Note: the PDK is modified. The flow below ran on ASAP7 with modified .lib files, in which the cells' delays, pin capacitances and power were randomly rescaled. The results are therefore not those of the original ASAP7. The other PDK files (.lef, .gds, wire RC) are unchanged.

<file path="src/rtl/wide_compare_seq.sv">
// Multi-cycle wide magnitude comparator: walks operand bytes MSB to LSB through a single
// 8-bit comparator, stopping at the first unequal byte, with a start/busy/done handshake.
module wide_compare_seq #(
    parameter int unsigned BYTES = 4,
    localparam int unsigned CntW = $clog2(BYTES + 1),
    localparam int unsigned IdxW = $clog2(BYTES)
) (
    input  logic                 clk,
    input  logic                 rst_n,
    input  logic                 start,
    input  logic                 signed_mode,
    input  logic [8*BYTES-1:0]   op_a,
    input  logic [8*BYTES-1:0]   op_b,
    output logic                 busy,
    output logic                 done,
    output logic                 eq,
    output logic                 gt,
    output logic                 lt,
    output logic [CntW-1:0]      bytes_used
);

    typedef enum logic [1:0] {StIdle, StCmp, StDone} state_e;

    state_e              state_q, state_d;
    logic [8*BYTES-1:0]  a_q, a_d, b_q, b_d;
    logic                signed_q, signed_d;
    logic [IdxW-1:0]     index_q, index_d;
    logic [CntW-1:0]     count_q, count_d;
    logic                eq_q, eq_d, gt_q, gt_d, lt_q, lt_d;
    logic [CntW-1:0]     used_q, used_d;

    // Shared 8-bit comparator datapath (a, b -> eq_out, gt_out)
    logic [7:0] cmp_a, cmp_b;
    logic       eq_out, gt_out;

    always_comb begin
        cmp_a = a_q[8*index_q +: 8];
        cmp_b = b_q[8*index_q +: 8];
        // Flipping both sign bits maps two's-complement order onto unsigned order.
        if (signed_q && (index_q == IdxW'(BYTES - 1))) begin
            cmp_a[7] = ~cmp_a[7];
            cmp_b[7] = ~cmp_b[7];
        end
        eq_out = (cmp_a == cmp_b);
        gt_out = (cmp_a > cmp_b);
    end

    always_comb begin
        state_d  = state_q;
        a_d      = a_q;
        b_d      = b_q;
        signed_d = signed_q;
        index_d  = index_q;
        count_d  = count_q;
        eq_d     = eq_q;
        gt_d     = gt_q;
        lt_d     = lt_q;
        used_d   = used_q;

        unique case (state_q)
            StIdle: begin
                if (start) begin
                    a_d      = op_a;
                    b_d      = op_b;
                    signed_d = signed_mode;
                    index_d  = IdxW'(BYTES - 1);
                    count_d  = '0;
                    eq_d     = 1'b0;
                    gt_d     = 1'b0;
                    lt_d     = 1'b0;
                    used_d   = '0;
                    state_d  = StCmp;
                end
            end
            StCmp: begin
                if (!eq_out) begin
                    eq_d    = 1'b0;
                    gt_d    = gt_out;
                    lt_d    = ~gt_out;
                    used_d  = count_q + CntW'(1);
                    state_d = StDone;
                end else if (index_q != '0) begin
                    index_d = index_q - IdxW'(1);
                    count_d = count_q + CntW'(1);
                end else begin
                    eq_d    = 1'b1;
                    gt_d    = 1'b0;
                    lt_d    = 1'b0;
                    used_d  = CntW'(BYTES);
                    state_d = StDone;
                end
            end
            StDone: begin
                state_d = StIdle;
            end
            default: begin
                state_d = StIdle;
            end
        endcase
    end

    always_ff @(posedge clk) begin
        if (!rst_n) begin
            state_q  <= StIdle;
            a_q      <= '0;
            b_q      <= '0;
            signed_q <= 1'b0;
            index_q  <= IdxW'(BYTES - 1);
            count_q  <= '0;
            eq_q     <= 1'b0;
            gt_q     <= 1'b0;
            lt_q     <= 1'b0;
            used_q   <= '0;
        end else begin
            state_q  <= state_d;
            a_q      <= a_d;
            b_q      <= b_d;
            signed_q <= signed_d;
            index_q  <= index_d;
            count_q  <= count_d;
            eq_q     <= eq_d;
            gt_q     <= gt_d;
            lt_q     <= lt_d;
            used_q   <= used_d;
        end
    end

    assign busy       = (state_q == StCmp);
    assign done       = (state_q == StDone);
    assign eq         = eq_q;
    assign gt         = gt_q;
    assign lt         = lt_q;
    assign bytes_used = used_q;

endmodule
</file>
<file path="config.mk">
export PLATFORM = asap7
export DESIGN_NAME = wide_compare_seq
export DESIGN_NICKNAME = d
export VERILOG_FILES = /design/src/rtl/wide_compare_seq.sv
export SDC_FILE = /design/constraint.sdc
export NUM_CORES = 1
export LEC_CHECK = 0
export BC_NLDM_LIB_FILES = /design/modified/asap7sc7p5t_AO_RVT_FF_nldm_211120.lib /design/modified/asap7sc7p5t_INVBUF_RVT_FF_nldm_220122.lib /design/modified/asap7sc7p5t_OA_RVT_FF_nldm_211120.lib /design/modified/asap7sc7p5t_SIMPLE_RVT_FF_nldm_211120.lib /design/modified/asap7sc7p5t_SEQ_RVT_FF_nldm_220123.lib
export BUFFER_PORTS_ARGS = -buffer_cell BUFx2_ASAP7_75t_R
export CAP_MARGIN = 20
export CORE_MARGIN = 2
export CORE_UTILIZATION = 50
export CORNER = BC
export CTS_CLUSTER_DIAMETER = 30
export CTS_CLUSTER_SIZE = 20
export DETAILED_ROUTE_END_ITERATION = 8
export GPL_TIMING_DRIVEN = 0
export HOLD_SLACK_MARGIN = 15.0
export PLACE_DENSITY = 0.76
export SLEW_MARGIN = 20
export SYNTH_ARGS = -nofsm -noshare
export SYNTH_HDL_FRONTEND = slang
export SYNTH_SLANG_ARGS = --single-unit
</file>
<file path="constraint.sdc">
# times in ps, capacitances in fF
create_clock -name clk -period 222 [get_ports clk]
set_clock_uncertainty 5 [all_clocks]
set_input_delay 11.1 -clock clk [delete_from_list [all_inputs] [get_ports clk]]
set_output_delay 11.1 -clock clk [all_outputs]
set_load 0.5 [all_outputs]
</file>
<file path="asap7_excerpts/config.mk">
# From asap7/config.mk (excerpt)
# A value set with ?= is a default, which the design's own settings replace.
export DONT_USE_CELLS          = *x1p*_ASAP7* *xp*_ASAP7*
export DONT_USE_CELLS          += SDF* ICG*
export PLACE_DENSITY ?= 0.60
export MIN_ROUTING_LAYER       ?= M2
export MIN_CLK_ROUTING_LAYER   ?= M4
export MAX_ROUTING_LAYER       ?= M7
</file>
<file path="asap7_excerpts/tech.lef">
# From asap7/lef/asap7_tech_1x_201209.lef (excerpt)
LAYER M1
  TYPE ROUTING ;
  DIRECTION VERTICAL ;
  PITCH 0.036 ;
  WIDTH 0.018 ;
END M1
LAYER M2
  TYPE ROUTING ;
  DIRECTION HORIZONTAL ;
  WIDTH 0.018 ;
  PITCH 0.045 0.036 ;
END M2
LAYER M3
  TYPE ROUTING ;
  DIRECTION VERTICAL ;
  PITCH 0.036 ;
  WIDTH 0.018 ;
END M3
LAYER M4
  TYPE ROUTING ;
  DIRECTION HORIZONTAL ;
  PITCH 0.048 ;
  WIDTH 0.024 ;
END M4
LAYER M5
  TYPE ROUTING ;
  DIRECTION VERTICAL ;
  PITCH 0.048 ;
  WIDTH 0.024 ;
END M5
LAYER M6
  TYPE ROUTING ;
  DIRECTION HORIZONTAL ;
  PITCH 0.064 ;
  WIDTH 0.032 ;
END M6
LAYER M7
  TYPE ROUTING ;
  DIRECTION VERTICAL ;
  PITCH 0.064 ;
  WIDTH 0.032 ;
  TYPE ROUTING ;
  DIRECTION VERTICAL ;
END M7
# From asap7/lef/asap7sc7p5t_28_R_1x_220121a.lef (excerpt)
SITE asap7sc7p5t
  CLASS CORE ;
  SIZE 0.054 BY 0.270 ;
END asap7sc7p5t
</file>
<file path="asap7_excerpts/setRC.tcl">
# From asap7/setRC.tcl (excerpt)
# kohm/um and fF/um, for estimates until the routed wires are extracted.
set_layer_rc -layer M2 -resistance 4.62311E-02 -capacitance 1.84542E-01
set_layer_rc -layer M3 -resistance 3.63251E-02 -capacitance 1.53955E-01
set_layer_rc -layer M4 -resistance 2.03083E-02 -capacitance 1.89434E-01
set_layer_rc -layer M5 -resistance 1.93005E-02 -capacitance 1.71593E-01
set_layer_rc -layer M6 -resistance 1.18619E-02 -capacitance 1.76146E-01
set_layer_rc -layer M7 -resistance 1.25311E-02 -capacitance 1.47030E-01
set_wire_rc -signal -resistance 3.23151E-02 -capacitance 1.73323E-01
set_wire_rc -clock -resistance 5.13971E-02 -capacitance 1.44549E-01
</file>
<file path="asap7_excerpts/modified/cells.lib">
/* modified .lib (not the original values) */
/* An excerpt, not the whole library; the values are the modified ones that the flow read. Cells:
   for some kinds of gate, the type with the most total area after synthesis of the first run. It
   also covers part of the worst setup path after layout of the first run. Some of that path's arcs
   have their delay table, with only the index points near the path's slews and loads. Of an arc's
   conditions, only those that set its delay on the path are kept. Further tables are examples, with
   their first few index points only. All files have the units and conditions of the first.
   Everything else is left out. */
/* /design/modified/asap7sc7p5t_AO_RVT_FF_nldm_211120.lib (modified) */
library (asap7sc7p5t_AO_RVT_FF_nldm_211120) {
  delay_model : table_lookup;
  capacitive_load_unit (1,ff);
  leakage_power_unit : "1pW";
  time_unit : "1ps";
  voltage_unit : "1V";
  nom_voltage : 0.77;
  lu_table_template (delay_template_7x7_x1) {
    variable_1 : input_net_transition;
    variable_2 : total_output_net_capacitance;
  }
  cell (AO211x2_ASAP7_75t_R) {
    area : 0.23328;
    leakage_power () {
      value : 81.0784;
    }
    pin (Y) {
      direction : output;
      function : "(A1 * A2) + (B) + (C)";
      max_capacitance : 92.16;
    }
    pin (A1) {
      direction : input;
      capacitance : 1.02901;
    }
    pin (A2) {
      direction : input;
      capacitance : 0.975085;
    }
    pin (B) {
      direction : input;
      capacitance : 0.930898;
    }
    pin (C) {
      direction : input;
      capacitance : 0.972387;
    }
  }
  cell (AO32x1_ASAP7_75t_R) {
    area : 0.11664;
    pin (Y) {
      direction : output;
      function : "(A1 * A2 * A3) + (B1 * B2)";
      max_capacitance : 46.08;
      timing () {
        related_pin : "A3";
        timing_sense : positive_unate;
        timing_type : combinational;
        when : "(A1 * A2 * B1 * !B2)";
        cell_rise (delay_template_7x7_x1) {
          index_1 ("10, 20");
          index_2 ("0.72, 1.44");
          values ( \
            "16.1656, 18.5529", \
            "17.2803, 19.6819" \
          );
        }
      }
    }
    pin (A1) {
      direction : input;
      capacitance : 0.572611;
    }
    pin (A2) {
      direction : input;
      capacitance : 0.483829;
    }
    pin (A3) {
      direction : input;
      capacitance : 0.532971;
    }
    pin (B1) {
      direction : input;
      capacitance : 0.500486;
    }
    pin (B2) {
      direction : input;
      capacitance : 0.456382;
    }
  }
}
/* /design/modified/asap7sc7p5t_INVBUF_RVT_FF_nldm_220122.lib (modified) */
library (asap7sc7p5t_INVBUF_RVT_FF_nldm_211120) {
  lu_table_template (delay_template_7x7_x1) {
    variable_1 : input_net_transition;
    variable_2 : total_output_net_capacitance;
  }
  power_lut_template (power_template_7x7_x1) {
    variable_1 : input_transition_time;
    variable_2 : total_output_net_capacitance;
  }
  cell (BUFx2_ASAP7_75t_R) {
    area : 0.0729;
    leakage_power () {
      value : 73.062;
    }
    pin (Y) {
      direction : output;
      function : "A";
      max_capacitance : 92.16;
      internal_power () {
        related_pin : "A";
        rise_power (power_template_7x7_x1) {
          index_1 ("5, 10");
          index_2 ("1.44, 2.88, 5.76");
          values ( \
            "0.162221, 0.169624, 0.177481", \
            "0.157365, 0.163812, 0.171292" \
          );
        }
      }
    }
    pin (A) {
      direction : input;
      capacitance : 0.600124;
    }
  }
  cell (BUFx6f_ASAP7_75t_R) {
    area : 0.1458;
    pin (Y) {
      direction : output;
      function : "A";
      max_capacitance : 184.32;
      timing () {
        related_pin : "A";
        timing_sense : positive_unate;
        timing_type : combinational;
        cell_fall (delay_template_7x7_x1) {
          index_1 ("5, 10, 20, 40, 80");
          index_2 ("2.88, 5.76, 11.52");
          values ( \
            "10.8458, 12.3625, 14.9113", \
            "12.4295, 13.9352, 16.5029", \
            "15.2898, 16.8188, 19.3394", \
            "19.3949, 21.0087, 23.6462", \
            "25.1531, 26.908, 29.7445" \
          );
        }
      }
    }
    pin (A) {
      direction : input;
      capacitance : 1.38649;
    }
  }
  cell (INVx1_ASAP7_75t_R) {
    area : 0.04374;
    leakage_power () {
      value : 23.1575;
    }
    pin (Y) {
      direction : output;
      function : "!A";
      max_capacitance : 46.08;
      timing () {
        related_pin : "A";
        timing_sense : negative_unate;
        timing_type : combinational;
        cell_rise (delay_template_7x7_x1) {
          index_1 ("5, 10, 20");
          index_2 ("0.72, 1.44, 2.88");
          values ( \
            "5.71435, 7.88715, 12.1418", \
            "7.34051, 9.73738, 13.9729", \
            "9.64184, 12.8256, 17.8425" \
          );
        }
      }
    }
    pin (A) {
      direction : input;
      capacitance : 0.622182;
    }
  }
}
/* /design/modified/asap7sc7p5t_OA_RVT_FF_nldm_211120.lib (modified) */
library (asap7sc7p5t_OA_RVT_FF_nldm_211120) {
  lu_table_template (delay_template_7x7_x1) {
    variable_1 : input_net_transition;
    variable_2 : total_output_net_capacitance;
  }
  power_lut_template (power_template_7x7_x1) {
    variable_1 : input_transition_time;
    variable_2 : total_output_net_capacitance;
  }
  cell (OA211x2_ASAP7_75t_R) {
    area : 0.11664;
    leakage_power () {
      value : 78.0077;
    }
    pin (Y) {
      direction : output;
      function : "(A1 * B * C) + (A2 * B * C)";
      max_capacitance : 92.16;
      internal_power () {
        related_pin : "C";
        when : "(!A1 * A2 * B)";
        rise_power (power_template_7x7_x1) {
          index_1 ("5, 10");
          index_2 ("1.44, 2.88");
          values ( \
            "0.166891, 0.171254", \
            "0.165343, 0.169559" \
          );
        }
      }
    }
    pin (A1) {
      direction : input;
      capacitance : 0.459991;
    }
    pin (A2) {
      direction : input;
      capacitance : 0.484856;
    }
    pin (B) {
      direction : input;
      capacitance : 0.371464;
    }
    pin (C) {
      direction : input;
      capacitance : 0.380172;
    }
  }
  cell (OA21x2_ASAP7_75t_R) {
    area : 0.10206;
    pin (Y) {
      direction : output;
      function : "(A1 * B) + (A2 * B)";
      max_capacitance : 92.16;
      timing () {
        related_pin : "A2";
        timing_sense : positive_unate;
        timing_type : combinational;
        cell_rise (delay_template_7x7_x1) {
          index_1 ("5, 10, 20");
          index_2 ("1.44, 2.88");
          values ( \
            "10.9543, 12.7827", \
            "11.9467, 13.7748", \
            "13.9095, 15.7329" \
          );
        }
      }
    }
    pin (A1) {
      direction : input;
      capacitance : 0.525603;
    }
    pin (A2) {
      direction : input;
      capacitance : 0.551216;
    }
    pin (B) {
      direction : input;
      capacitance : 0.540873;
    }
  }
}
/* /design/modified/asap7sc7p5t_SIMPLE_RVT_FF_nldm_211120.lib (modified) */
library (asap7sc7p5t_SIMPLE_RVT_FF_nldm_250407) {
  lu_table_template (delay_template_7x7) {
    variable_1 : input_net_transition;
    variable_2 : total_output_net_capacitance;
  }
  cell (AND2x2_ASAP7_75t_R) {
    area : 0.08748;
    cell_leakage_power : 76.7672;
    leakage_power () {
      value : 76.7672;
    }
    pin (Y) {
      direction : output;
      function : "(A * B)";
      max_capacitance : 92.16;
    }
    pin (A) {
      direction : input;
      capacitance : 0.463732;
    }
    pin (B) {
      direction : input;
      capacitance : 0.473149;
    }
  }
  cell (AND4x1_ASAP7_75t_R) {
    area : 0.10206;
    pin (Y) {
      direction : output;
      function : "(A * B * C * D)";
      max_capacitance : 46.08;
      timing () {
        related_pin : "A";
        timing_sense : positive_unate;
        timing_type : combinational;
        cell_rise (delay_template_7x7) {
          index_1 ("10, 20, 40");
          index_2 ("0.72, 1.44, 2.88");
          values ( \
            "18.1727, 20.7683, 25.1165", \
            "20.5048, 23.0886, 27.4236", \
            "23.9105, 26.5431, 31.0038" \
          );
        }
      }
    }
    pin (A) {
      direction : input;
      capacitance : 0.539224;
    }
    pin (B) {
      direction : input;
      capacitance : 0.503364;
    }
    pin (C) {
      direction : input;
      capacitance : 0.501931;
    }
    pin (D) {
      direction : input;
      capacitance : 0.516646;
    }
  }
  cell (MAJx2_ASAP7_75t_R) {
    area : 0.13122;
    cell_leakage_power : 146.945;
    leakage_power () {
      value : 146.945;
    }
    pin (Y) {
      direction : output;
      function : "(A * B) + (A * C) + (B * C)";
      max_capacitance : 92.16;
      timing () {
        related_pin : "A";
        timing_sense : positive_unate;
        timing_type : combinational;
        cell_rise (delay_template_7x7) {
          index_1 ("5, 10");
          index_2 ("1.44, 2.88");
          values ( \
            "17.2482, 19.9167", \
            "18.7472, 21.4116" \
          );
        }
      }
    }
    pin (A) {
      direction : input;
      capacitance : 0.59408;
    }
    pin (B) {
      direction : input;
      capacitance : 1.12563;
    }
    pin (C) {
      direction : input;
      capacitance : 0.969354;
    }
  }
  cell (NAND2x1_ASAP7_75t_R) {
    area : 0.08748;
    cell_leakage_power : 57.688;
    leakage_power () {
      value : 57.688;
    }
    pin (Y) {
      direction : output;
      function : "(!A) + (!B)";
      max_capacitance : 46.08;
      timing () {
        related_pin : "A";
        timing_sense : negative_unate;
        timing_type : combinational;
        cell_rise (delay_template_7x7) {
          index_1 ("5, 10, 20");
          index_2 ("0.72, 1.44, 2.88");
          values ( \
            "7.83249, 9.85477, 13.7858", \
            "9.48792, 11.5223, 15.4801", \
            "12.4172, 14.8378, 18.9516" \
          );
        }
      }
    }
    pin (A) {
      direction : input;
      capacitance : 1.08977;
    }
    pin (B) {
      direction : input;
      capacitance : 1.09136;
    }
  }
  cell (NOR2x1_ASAP7_75t_R) {
    area : 0.08748;
    cell_leakage_power : 30.2761;
    leakage_power () {
      value : 30.2761;
    }
    pin (Y) {
      direction : output;
      function : "(!A * !B)";
      max_capacitance : 46.08;
    }
    pin (A) {
      direction : input;
      capacitance : 1.1657;
    }
    pin (B) {
      direction : input;
      capacitance : 1.18148;
    }
  }
  cell (NOR2x2_ASAP7_75t_R) {
    area : 0.1458;
    pin (Y) {
      direction : output;
      function : "(!A * !B)";
      max_capacitance : 92.16;
      timing () {
        related_pin : "A";
        timing_sense : negative_unate;
        timing_type : combinational;
        cell_rise (delay_template_7x7) {
          index_1 ("10, 20");
          index_2 ("1.44, 2.88, 5.76");
          values ( \
            "8.5937, 10.7287, 14.7817", \
            "10.2542, 12.808, 17.3061" \
          );
        }
      }
    }
    pin (A) {
      direction : input;
      capacitance : 2.25589;
    }
    pin (B) {
      direction : input;
      capacitance : 2.38244;
    }
  }
  cell (OR2x2_ASAP7_75t_R) {
    area : 0.08748;
    cell_leakage_power : 77.9633;
    leakage_power () {
      value : 77.9633;
    }
    pin (Y) {
      direction : output;
      function : "(A) + (B)";
      max_capacitance : 92.16;
      timing () {
        related_pin : "A";
        timing_sense : positive_unate;
        timing_type : combinational;
        cell_rise (delay_template_7x7) {
          index_1 ("5, 10, 20");
          index_2 ("1.44, 2.88");
          values ( \
            "12.284, 14.3095", \
            "13.6262, 15.6465", \
            "16.1559, 18.1761" \
          );
        }
      }
    }
    pin (A) {
      direction : input;
      capacitance : 0.585601;
    }
    pin (B) {
      direction : input;
      capacitance : 0.583483;
    }
  }
  cell (XOR2x2_ASAP7_75t_R) {
    area : 0.16038;
    cell_leakage_power : 192.418;
    leakage_power () {
      value : 192.418;
    }
    pin (Y) {
      direction : output;
      function : "(A * !B) + (!A * B)";
      max_capacitance : 92.16;
      timing () {
        related_pin : "B";
        timing_sense : non_unate;
        timing_type : combinational;
        cell_rise (delay_template_7x7) {
          index_1 ("5, 10, 20, 40");
          index_2 ("1.44, 2.88");
          values ( \
            "18.0548, 20.0446", \
            "19.298, 21.2935", \
            "21.5477, 23.5415", \
            "24.9136, 26.8985" \
          );
        }
      }
    }
    pin (A) {
      direction : input;
      capacitance : 0.756828;
    }
    pin (B) {
      direction : input;
      capacitance : 0.822122;
    }
  }
}
/* /design/modified/asap7sc7p5t_SEQ_RVT_FF_nldm_220123.lib (modified) */
library (asap7sc7p5t_SEQ_RVT_FF_nldm_220123) {
  lu_table_template (delay_template_7x7) {
    variable_1 : input_net_transition;
    variable_2 : total_output_net_capacitance;
  }
  power_lut_template (passive_power_template_7x1) {
    variable_1 : input_transition_time;
  }
  cell (DFFHQNx1_ASAP7_75t_R) {
    area : 0.2916;
    leakage_power () {
      value : 102.475;
    }
    pin (QN) {
      direction : output;
      function : "IQN";
      max_capacitance : 46.08;
    }
    pin (CLK) {
      direction : input;
      capacitance : 0.53245;
      internal_power () {
        when : "(!D * !QN)";
        fall_power (passive_power_template_7x1) {
          index_1 ("5, 10");
          values ( \
            "0.423364, 0.419947" \
          );
        }
      }
    }
    pin (D) {
      direction : input;
      capacitance : 0.633777;
    }
    ff (IQN,IQNN) {
      clocked_on : "CLK";
      next_state : "!D";
    }
  }
  cell (DFFHQNx2_ASAP7_75t_R) {
    area : 0.30618;
    pin (QN) {
      direction : output;
      function : "IQN";
      max_capacitance : 92.16;
      timing () {
        related_pin : "CLK";
        timing_sense : non_unate;
        timing_type : rising_edge;
        cell_fall (delay_template_7x7) {
          index_1 ("5, 10, 20");
          index_2 ("5.76, 11.52");
          values ( \
            "44.4544, 53.0702", \
            "45.8139, 54.4295", \
            "48.2187, 56.8349" \
          );
        }
      }
    }
    pin (CLK) {
      direction : input;
      capacitance : 0.532398;
    }
    pin (D) {
      direction : input;
      capacitance : 0.633984;
    }
    ff (IQN,IQNN) {
      clocked_on : "CLK";
      next_state : "!D";
    }
  }
}
</file>
(results with the modified .lib)
* Cells and area after synthesis of the first run, for the excerpt's cell types
** Cells by type
- DFFHQNx1 :: number 78, area 22.745 µm²
- OA211x2 :: number 94, area 10.964 µm²
- BUFx2 :: number 88, area 6.415 µm²
- NAND2x1 :: number 72, area 6.299 µm²
- OR2x2 :: number 29, area 2.537 µm²
- INVx1 :: number 34, area 1.487 µm²
- AND2x2 :: number 14, area 1.225 µm²
- AO211x2 :: number 5, area 1.166 µm²
- NOR2x1 :: number 13, area 1.137 µm²
- AO32x1 :: number 6, area 0.700 µm²
- BUFx6f :: number 4, area 0.583 µm²
- OA21x2 :: number 5, area 0.510 µm²
- XOR2x2 :: number 3, area 0.481 µm²
- AND4x1 :: number 2, area 0.204 µm²
- NOR2x2 :: number 1, area 0.146 µm²
- MAJx2 :: number 1, area 0.131 µm²
- other types (19) :: number 43, area 5.205 µm²
- all cells :: number 492, area 61.936 µm²

* Cell delays on the worst setup path of the routed design of the first run
Loads are pin plus wire capacitance. Wire resistance can move a delay away from a plain table lookup.
** Start of the path
- Path kind :: reg-to-reg
- Clock arrival at the launching flip-flop :: 43.9 ps
** Arc by arc
- DFFHQNx2 :: timing arc CLK->QN, edges rise->fall, input wire delay 0.0 ps, input transition 16.2 ps, fanout 7, load capacitance 9.88 fF, arc delay 52.8 ps, output arrival 96.7 ps
- BUFx6f :: timing arc A->Y, edges fall->fall, input wire delay 1.1 ps, input transition 37.0 ps, fanout 6, load capacitance 6.47 fF, arc delay 20.5 ps, output arrival 118.3 ps
- BUFx6f :: timing arc A->Y, edges fall->fall, input wire delay 0.7 ps, input transition 9.7 ps, fanout 5, load capacitance 4.13 fF, arc delay 12.8 ps, output arrival 131.8 ps
- OA211x2 :: timing arc A2->Y, edges fall->fall, input wire delay 0.8 ps, input transition 7.1 ps, fanout 1, load capacitance 2.61 fF, arc delay 17.9 ps, output arrival 150.5 ps
- NOR2x2 :: timing arc A->Y, edges fall->rise, input wire delay 0.4 ps, input transition 10.5 ps, fanout 2, load capacitance 1.82 fF, arc delay 9.2 ps, output arrival 160.0 ps
- XOR2x2 :: timing arc B->Y, edges rise->rise, input wire delay 0.1 ps, input transition 10.8 ps, fanout 1, load capacitance 1.09 fF, arc delay 19.0 ps, output arrival 179.1 ps
- AND5x2 :: timing arc C->Y, edges rise->rise, input wire delay 0.1 ps, input transition 6.0 ps, fanout 3, load capacitance 3.14 fF, arc delay 27.3 ps, output arrival 206.5 ps
- AO32x1 :: timing arc A3->Y, edges rise->rise, input wire delay 0.7 ps, input transition 15.6 ps, fanout 1, load capacitance 1.43 fF, arc delay 19.1 ps, output arrival 226.3 ps
- BUFx6f :: timing arc A->Y, edges rise->rise, input wire delay 0.1 ps, input transition 12.7 ps, fanout 7, load capacitance 6.84 fF, arc delay 14.2 ps, output arrival 240.6 ps
- AND4x1 :: timing arc A->Y, edges rise->rise, input wire delay 1.1 ps, input transition 10.6 ps, fanout 1, load capacitance 0.82 fF, arc delay 18.6 ps, output arrival 260.3 ps
- OA21x2 :: timing arc A2->Y, edges rise->rise, input wire delay 0.1 ps, input transition 9.8 ps, fanout 1, load capacitance 0.94 fF, arc delay 11.2 ps, output arrival 271.6 ps
** End of the path
- Arrival time :: 271.7 ps
- Data required time :: 254.3 ps
- Path slack :: -17.4 ps

(results with the modified .lib)
==> impl_results.md, run 1 <==
* Slew Viols, Final at 0
* Vias in the first global route at 5054
* Cell accounting for the most synthesized area: DFFHQNx1
* Final Hold Vio Count at 0
* Worst Hold Depth at 6
* CTS tree: built
* Total power at 1010 uW
* Wire length on M2 at 608 um
* Worst-margin pin slew at 45.54 ps
* Core area at 119.6 um2
* Status: finished with violations
* Pre-antenna DRT Iters at 4
* WL per Instance at 1.890 um
* Total GRT Usage at 0.08292
* Port Buffers at 75
* RSZ-0062 raised after global routing: yes
* CTS max path bufs at 2
* Ys Warns at 1
* Area growth, synth to finish at 39.29%
* Die X at 15.13 um
* Startpoint types: flop
* # diodes at 0
* Clock Sinks at 78
* Hold Crit Class: in2reg
* Placer Congestion at 0.5819
* Remaining DRCs at 0
* Library cells used by synthesis at 35
* GR Util M2 at 0.1794
* Commonest cells after routing, fill and taps aside: BUFx2, OA211x2, DFFHQNx1
* Min Hold Slack at 19.05 ps
* Minimum clock period at 239.4 ps
* Die ar. at 228.9 um2
* Most common cell on crit path: BUFx6f
* Worst-Skew Late Latency at 45 ps
* PD cells at 11710 nW/um2
* Worst r2r src: index_q[0]
* Leak at 0.04382 uW
* Syn_area_per_cell at 0.1259 um2
* DR WL M3 at 795 um
* Aggregate global routing overflow at 0
* WP buf/inv at 3
* Share of cells above drive strength 1 at 0.7071
* Setup violators final at 11
* Rows at 40
* Crit path DAT at 272 ps
* Critical-path cell list: BUFx6f -> BUFx6f -> OA211x2 -> NOR2x2 -> XOR2x2 -> AND5x2 -> AO32x1 -> BUFx6f -> AND4x1 -> OA21x2
* CTS Buf Count at 9
* Worst reg2reg path depth at 10
* CTS HTree Levels at 3
* Netlist Area Pre-Place at 61.94 um2
* Slowest CP cell: DFFHQNx2
* Net Count, Synth at 560
* WS Path Type: reg2reg
* Nets@finish at 838
* Top cell type's share of synthesized area at 0.3672
* Routed WL at 1616 um
* VDD IR max at 7.066 mV
* Critical path's top delay family: simple AND/OR/NAND/NOR gates
* Max incr delay on CP at 53 ps
* M3 Usage GRT at 0.1667
* Commonest non-fill, non-tap cell in the layout: BUFx2
* Placement Setup Slack at -22.61 ps
* Failing checks: setup timing
* Slew headroom at 0.8577
* M4 usage at 0.02660
* Largest net degree at the start of global routing at 12
* CTS root buf: BUFx4
* I/O pin count at 76
* CP required at 254 ps
* DR vias at 5418
* Sequential share of the synthesized area at 0.3672
* Worst R2R Setup Slack at -17 ps
* Clock input transition at the sequential cells of the worst setup and hold paths at 18 ps
* Max-Cap Viols at 0
* Die height at 15.13 um
* M4 WL at 144 um
* Fmax achieved at 4178 MHz
* Via density at 6.337
* HPWL Detailed at 1058 um
* Largest cells by area after synthesis: DFFHQNx1, OA211x2, BUFx2, NAND2x1, OR2x2
* Initial drt markers at 144
* Crit-path max FO at 7
* Critical Path Sink Type: flop
* Part of the cycle the worst path needs at 1.078
* Post-route setup slack at -17.36 ps
* #FFs+latches synth at 78
* First-pass GRT wire length at 2450 um
* Gr busiest metal: M2
* Initial core utilization at 0.5181
* Hold Crit Start: op_b[16]
* Detail Route Antenna Nets at 0
* R2r endpoint: count_q[2]
* Mapped Cells at 492
* Worst hold endpoint: b_q[16]
## flip-flops by register name, indices dropped and copies added, names as in the netlist
name,count
a_q,32
b_q,32
bytes_used,3
count_q,3
eq,1
gt,1
index_q,2
lt,1
signed_q,1
state_q,2
## timing repair
item,CTS,global route
resized for setup,14,3
cloned,3,0
setup endpoints to repair,10,13
hold endpoints to repair,78,20
pin swaps,12,3
setup buffers,8,4
hold buffers,137,40
## per-stage QoR
step	cell area (um2)	setup TNS, ps	utilization	std cells
after floorplan	62.01	-14.54	-	492
after global placement	69.81	-91.20	0.5839	647
after detailed placement	69.81	-101.9	0.5839	647
after CTS	82.77	-105.6	0.6923	811
after global routing	86.27	-181.3	0.7216	855
final	86.27	-135.7	0.7216	855
## Yosys cell counts
master / count
NOR2x1: 13
OR3x1: 3
MAJx2: 1
AO221x1: 1
NOR3x1: 1
AO211x2: 5
AO31x2: 1
BUFx2: 88
OA21x2: 5
OA33x2: 1
AO21x2: 1
AOI21x1: 2
AO21x1: 8
INVx1: 34
BUFx3: 2
XOR2x1: 1
OR2x2: 29
AOI211x1: 2
AND5x2: 1
OAI21x1: 6
AND3x1: 4
AND2x2: 14
INVx2: 2
XNOR2x2: 2
NAND3x1: 1
AND4x1: 2
OA211x2: 94
DFFHQNx1: 78
BUFx4f: 3
NOR2x2: 1
NAND2x1: 72
XOR2x2: 3
AO32x1: 6
BUFx6f: 4
OA221x2: 1
## layer usage
layer / up-vias / share of wire
M7: - / 0
M6: 0 / 0
M5: 0 / 0.042
M4: 48 / 0.089
M3: 307 / 0.49
M2: 2891 / 0.38
M1: 2172 / -
## area by class of cell
class / count / area, um2
Multi-Input combinational cell: 281 / 30.62
Sequential cell: 78 / 22.76
Clock inverter: 1 / 0.07290
Inverter: 36 / 1.604
Timing Repair Buffer: 267 / 19.86
Clock buffer: 15 / 1.400
Buffer: 97 / 7.625
Tap cell: 80 / 2.333
Fill cell: 566 / 33.29
## worst min-delay path, cell delays in order
cell and delay [ps]:
BUFx2 10, BUFx2 11, BUFx2 11, OA211x2 15, BUFx2 11, BUFx2 11
## where the power goes
group | internal, uW | total, uW | switching [uW]
clock network | 99.9 | 284 | 184
logic | 193 | 357 | 164
registers | 339 | 369 | 29.5
## cells by family after synthesis
| group | Yosys count | share of synthesized area |
|---|---|---|
| AO/OA/AOI/OAI | 133 | 0.2613 |
| buffers and inverters | 133 | 0.1474 |
| flip-flops | 78 | 0.3672 |
| adder cells (fa/ha/maj) | 1 | 0.002119 |
| XOR/XNOR | 6 | 0.01577 |
| AND/OR/NAND/NOR | 141 | 0.2062 |
## worst max path at each step
stage / from / end / slack, ps / cells past startpoint
2_1_floorplan: index_q[0] / count_q[2] / -11 / 10
3_3_place_gp: index_q[0] / count_q[2] / -22 / 10
3_5_place_dp: index_q[0] / count_q[2] / -23 / 10
4_1_cts: index_q[0] / count_q[2] / -16 / 10
5_1_grt: index_q[0] / count_q[2] / -20 / 10
6_report: index_q[0] / count_q[2] / -17 / 10
Power figures use the tool's default switching activity.
==> run 2, diff against run 1 <==
Settings changed: GPL_TIMING_DRIVEN 0 to 1, PLACE_DENSITY 0.76 to default, PLACE_DENSITY_LB_ADDON from default to 0.25.
(results with the modified .lib)
==> run 2 against run 1 <==
  * The run still ends with setup timing unresolved
  * Combinational power down 5%
  * Core utilization down 0.95 points
  * Clock power down 6%
  * Fmax up 2.6%
  * Count of clock-buffer cells in the layout down 3
  * Setup slack better by 6.0 ps
  * Critical path depth up 1
  * Worst hold slack worse by 0.096 ps
==> impl_results.md, run 2 (synthesized netlist as in run 1, its figures left out) <==
* Status: finished with violations
* Failing checks: setup timing
* Total GRT Usage at 0.07017 (-0.01275)
* CTS Buf Count at 9 (unchanged)
* Worst r2r src: index_q[0]
* RSZ-0062 raised after global routing: yes
* Setup violators final at 11 (unchanged)
* Commonest cells after routing, fill and taps aside: BUFx2, OA211x2, DFFHQNx1
* Aggregate global routing overflow at 0 (unchanged)
* Vias in the first global route at 4380 (-13%)
* Fmax achieved at 4284 MHz (+2.6%)
* # diodes at 0 (unchanged)
* Most common cell on crit path: BUFx6f
* DR WL M3 at 774 um (-2.6%)
* Wire length on M2 at 541 um (-11%)
* Final Util at 0.7121 (-0.009512)
* CTS max path bufs at 2 (unchanged)
* Placer Congestion at 0.5817 (about the same)
* CTS root buf: BUFx4
* Slew headroom at 0.6856 (-0.1721)
* CTS tree: built
* Clock input transition at the sequential cells of the worst setup and hold paths at 17 ps (about the same)
* Hold Crit Class: in2reg
* Detail Route Antenna Nets at 0 (unchanged)
* Routed WL at 1524 um (-5.7%)
* Placed cells at 574 (-11%)
* Rows at 40 (unchanged)
* CTS HTree Levels at 3 (unchanged)
* Minimum clock period at 233.4 ps (-5.955 ps)
* Worst R2R Setup Slack at -11 ps (+6 ps)
* Multi-input logic area at 30.40 um2 (-0.71%)
* Final Hold Vio Count at 0 (unchanged)
* Leak at 0.04404 uW (+0.50%)
* Register Area at 22.76 um2 (unchanged)
* Critical-path cell list: BUFx6f -> BUFx6f -> NAND2x1 -> OA211x2 -> AO21x2 -> XOR2x2 -> AND5x2 -> BUFx6f -> AO31x2 -> AND2x4 -> AO32x1
* Part of the cycle the worst path needs at 1.051 (-0.02682)
* Post-route setup slack at -11.40 ps (+5.955 ps)
* Nets@finish at 823 (-1.8%)
* CP required at 254 ps (about the same)
* R2r endpoint: bytes_used[2]
* Max incr delay on CP at 41 ps (-12 ps)
* Non-Filler Instances at 838 (-2.0%)
* Crit-path max FO at 7 (unchanged)
* Area post-placement at 64.75 um2 (-7.2%)
* Critical Path Sink Type: flop
* Share of cells above drive strength 1 at 0.6992 (-0.007888)
* Slew Viols, Final at 0 (unchanged)
* DR vias at 5220 (-3.7%)
* Port Buffers at 75 (unchanged)
* Worst-Skew Late Latency at 45 ps (about the same)
* Initial core utilization at 0.5181 (unchanged)
* Commonest non-fill, non-tap cell in the layout: BUFx2
* Initial drt markers at 167 (+16%)
* Hold Crit Start: op_b[16]
* HPWL Detailed at 920.8 um (-13%)
* Worst hold endpoint: b_q[16]
* Cell area after layout at 85.13 um2 (-1.3%)
* First-pass GRT wire length at 2099 um (-14%)
* PD cells at 11450 nW/um2 (-2.2%)
* Max-Cap Viols at 0 (unchanged)
* I/O pin count at 76 (unchanged)
* Area growth, synth to finish at 37.45%
* Largest net degree at the start of global routing at 56 (+44)
* DR top layer: M5
* Die ar. at 228.9 um2 (unchanged)
* Worst-margin pin slew at 100.6 ps (+55.06 ps)
* Startpoint types: flop
* Slowest CP cell: DFFHQNx2
* Remaining DRCs at 0 (unchanged)
* Largest registers: a_q: 32 flops, b_q: 32 flops
* WS Path Type: reg2reg
* Worst Hold Depth at 6 (unchanged)
* WL per Instance at 1.819 um (-3.8%)
* Worst reg2reg path depth at 11 (+1)
* Core area at 119.6 um2 (unchanged)
* Die X at 15.13 um (unchanged)
* Crit path DAT at 265 ps (-6 ps)
* Via density at 6.229 (-1.7%)
* Clock Sinks at 78 (unchanged)
* M4 WL at 119 um (-17%)
* VDD IR max at 8.309 mV (+18%)
* Die height at 15.13 um (unchanged)
* Pre-antenna DRT Iters at 4 (unchanged)
* Total of fill cells in the finished design at 560 (-1.1%)
-- run 2: cell count changes in the layout (fill, tap and decap cells not counted) --
cell	before	now
NAND2x2	1	2
BUFx3	14	15
INVx2	2	1
NAND2x1	71	70
BUFx2	344	321
AO32x1	6	5
INVx3	1	3
BUFx6f	9	13
AND2x4	5	3
NOR2x1	10	13
AND2x2	9	11
NOR2x2	4	1
AO32x2	0	1
-- run 2: worst max-delay path by stage --
| stage | start | endpoint | depth (start not counted) |
|---|---|---|---|
| 2_1_floorplan | index_q[0] | count_q[2] | 10 |
| 3_3_place_gp | index_q[0] | eq | 10 |
| 3_5_place_dp | index_q[0] | bytes_used[2] | 10 |
| 4_1_cts | index_q[0] | bytes_used[2] | 11 |
| 5_1_grt | index_q[0] | bytes_used[2] | 12 |
| 6_report | index_q[0] | bytes_used[2] | 11 |
-- run 2: layer usage --
| layer | vias to the layer above | GRT usage |
|---|---|---|
| M2 | 2774 | 0.1483 |
| M7 | - | 0 |
| M4 | 61 | 0.02643 |
| M1 | 2139 | - |
| M5 | 0 | 0.03053 |
| M3 | 246 | 0.1373 |
| M6 | 0 | 0 |
-- run 2: layout make-up --
| type | count | share of cell area |
|---|---|---|
| tap | 80 | 0.02740 |
| inverter | 36 | 0.01901 |
| clock buffer | 12 | 0.01387 |
| multi-input combinational | 281 | 0.3571 |
| clock inverter | 2 | 0.001713 |
| timing repair buffer | 349 | 0.3136 |
| sequential | 78 | 0.2673 |
-- run 2: repair_timing --
item	4_1_cts	5_1_grt
setup buffers	4	0
hold buffers	120	122
pin swaps	12	1
cloned	4	0
hold endpoints to repair	76	76
setup endpoints to repair	11	13
gates resized for setup	19	1
-- run 2: worst max-delay path: cells and delay by family (launching register included) --
kind / cells / cell delay (ps)
xor+xnor: 1 / 19
simple gates: 3 / 46
buf+inv: 3 / 43
compound gates: 4 / 70
flops: 1 / 41
-- run 2: through the flow --
step / power [uW] / hold WS (ps) / setup WS (ps) / TNS [ps]
after floorplan: 594.8 / 19.12 / -11.23 / -14.54
after global placement: 614.9 / 22.72 / -12.74 / -104.0
after detailed placement: 617.7 / 22.86 / -15.00 / -127.7
after CTS: 930.3 / -24.86 / -8.711 / -70.27
after global routing: 1010 / 17.63 / -16.00 / -148.1
final: 974.8 / 18.96 / -11.40 / -93.96
-- run 2: where the power goes --
| group | internal [uW] | total (uW) | switching [uW] |
|---|---|---|---|
| sequential | 340 | 369 | 29.3 |
| combinational | 183 | 338 | 155 |
| clock | 89.4 | 268 | 179 |
==> run 3, diff against run 2 <==
Settings changed: CORE_UTILIZATION 50 to 52, SKIP_LAST_GASP from default to 1.
(results with the modified .lib)
==> run 3 against run 2 <==
  * The run still ends with setup timing unresolved
  * Critical path depth increased by 1
  * Setup slack improved by 0.48 ps
  * Count of clock-buffer cells in the layout increased by 4
  * Combinational power about the same
  * Sequential power about the same
  * Non-clock buffer count unchanged
  * Largest power group unchanged
  * Via count increased by 1.2%
  * Die area decreased by 2.8%
  * Highest routed layer unchanged
  * Wire length increased by 1.3%
==> impl_results.md, run 3 (synthesized netlist as in run 1, its figures left out) <==
* Setup violators final at 12 (+1)
* DR vias at 5281 (+1.2%)
* Port Buffers at 75 (unchanged)
* Routed WL at 1544 um (+1.3%)
* Die height at 14.91 um (-1.4%)
* Slew headroom at 0.6808 (-0.004872)
* CTS root buf: BUFx4
* Leak at 0.04448 uW (+0.99%)
* Die ar. at 222.4 um2 (-2.8%)
* Remaining DRCs at 0 (unchanged)
* Core area at 114.3 um2 (-4.4%)
* VDD IR max at 8.067 mV (-2.9%)
* Area post-placement at 64.95 um2 (+0.32%)
* Placer Congestion at 0.5616 (-3.5%)
* Share of cells above drive strength 1 at 0.7013 (+0.002107)
* Failing checks: setup timing
* Status: finished with violations
* Vias in the first global route at 4441 (+1.4%)
* # diodes at 0 (unchanged)
* Worst-margin pin slew at 102.2 ps (+1.559 ps)
* Post-route setup slack at -10.92 ps (+0.4829 ps)
* PD cells at 11710 nW/um2 (+2.2%)
* Rows at 39 (-2.5%)
* HPWL Detailed at 907.7 um (-1.4%)
* Via density at 6.302 (+1.2%)
* CTS max path bufs at 2 (unchanged)
* CTS Buf Count at 9 (unchanged)
* WL per Instance at 1.842 um (+1.3%)
* Detail Route Antenna Nets at 0 (unchanged)
* Initial drt markers at 212 (+27%)
* Final Hold Vio Count at 0 (unchanged)
* CP required at 254 ps (about the same)
* First-pass GRT wire length at 2137 um (+1.8%)
* Clock Sinks at 78 (unchanged)
* Crit-path max FO at 5 (-2)
* Largest registers: a_q: 32 flops, b_q: 32 flops
* WS Path Type: reg2reg
* Placement Setup Slack at -17.04 ps (-2.038 ps)
* CTS HTree Levels at 3 (unchanged)
* Part of the cycle the worst path needs at 1.049 (-0.002175)
* Commonest cells after routing, fill and taps aside: BUFx2, OA211x2, DFFHQNx1
* RSZ-0062 raised after global routing: yes
* Die X at 14.91 um (-1.4%)
* Total GRT Usage at 0.07211 (+0.001943)
* Area growth, synth to finish at 38.16%
* Clock input transition at the sequential cells of the worst setup and hold paths at 17 ps (about the same)
* Commonest non-fill, non-tap cell in the layout: BUFx2
* Aggregate global routing overflow at 0 (unchanged)
* Startpoint types: flop
* Hold Crit Class: in2reg
* Minimum clock period at 232.9 ps (-0.4829 ps)
* Nets@finish at 823 (unchanged)
* Max-Cap Viols at 0 (unchanged)
* Worst-Skew Late Latency at 45 ps (about the same)
* Initial core utilization at 0.5419 (+0.02386)
* I/O pin count at 76 (unchanged)
* Largest net degree at the start of global routing at 54 (-3.6%)
* Critical Path Sink Type: flop
* Fmax achieved at 4293 MHz (+0.21%)
* CTS tree: built
* Crit path DAT at 265 ps (about the same)
* Pre-antenna DRT Iters at 4 (unchanged)
* Slew Viols, Final at 0 (unchanged)
* Cell area after layout at 85.57 um2 (+0.51%)
run 3: cell count changes in the layout (fill, tap and decap cells not counted):
cell / previous run / this run
BUFx3: 15 / 21
NOR2x1: 13 / 12
BUFx4f: 3 / 4
BUFx6f: 13 / 10
NOR2x2: 1 / 2
INVx3: 3 / 1
BUFx2: 321 / 319
BUFx12f: 0 / 2
run 3: worst max-delay path, stage by stage (launching register included):
cell and delay [ps]:
DFFHQNx2 42, BUFx6f 17, BUFx6f 13, BUFx6f 11, NAND2x1 5, OA211x2 20, NOR2x1 10, XNOR2x2 17
AND4x2 24, BUFx6f 13, AO31x2 17, AND2x4 14, AO32x1 16
run 3: path summary, 6_finish.rpt:
kind,startpoint,to,slack (ps),cells after the start
max,index_q[0],bytes_used[2],-11,12
min,op_a[5],a_q[5],20,6
max reg2reg,index_q[0],bytes_used[2],-11,12
min reg2reg,lt,lt,35,2
run 3: final cells by class:
cell class	instances	area (um2)
inverters	36	1.618
clock buffers	16	1.560
repair buffers	349	26.90
multi-input cells	281	30.46
well taps	78	2.274
flip-flops and latches	78	22.76
fillers	517	28.72
run 3: what timing repair did:
item | CTS | global route
setup endpoints to repair | 12 | 13
gates cloned | 4 | 0
hold buffers | 120 | 120
hold endpoints to repair | 75 | 74
pin swaps | 14 | 2
gates resized for setup | 20 | 1
setup buffers | 2 | 1
run 3: report_power, final:
part / switching, uW / internal, uW
clock network: 184 / 110
registers: 29.4 / 339
logic: 156 / 183
total: 370 / 632
run 3: stage by stage:
stage | total power [uW] | TNS, ps | instances | hold WS [ps] | util
2_1_floorplan | 594.8 | -14.54 | 492 | 19.12 | -
3_3_place_gp | 616.2 | -126.4 | 575 | 22.76 | 0.5683
3_5_place_dp | 618.8 | -157.2 | 575 | 22.83 | 0.5683
4_1_cts | 953.1 | -49.15 | 717 | -24.07 | 0.6709
5_1_grt | 1036 | -166.3 | 838 | 18.11 | 0.7487
6_report | 1002 | -100.8 | 838 | 19.62 | 0.7487
run 3: layer usage:
layer / track usage / wire, um
M2: 0.1608 / 555
M3: 0.1372 / 781
M4: 0.02608 / 137
M5: 0.02861 / 69
M6: 0 / 0
M7: 0 / 0
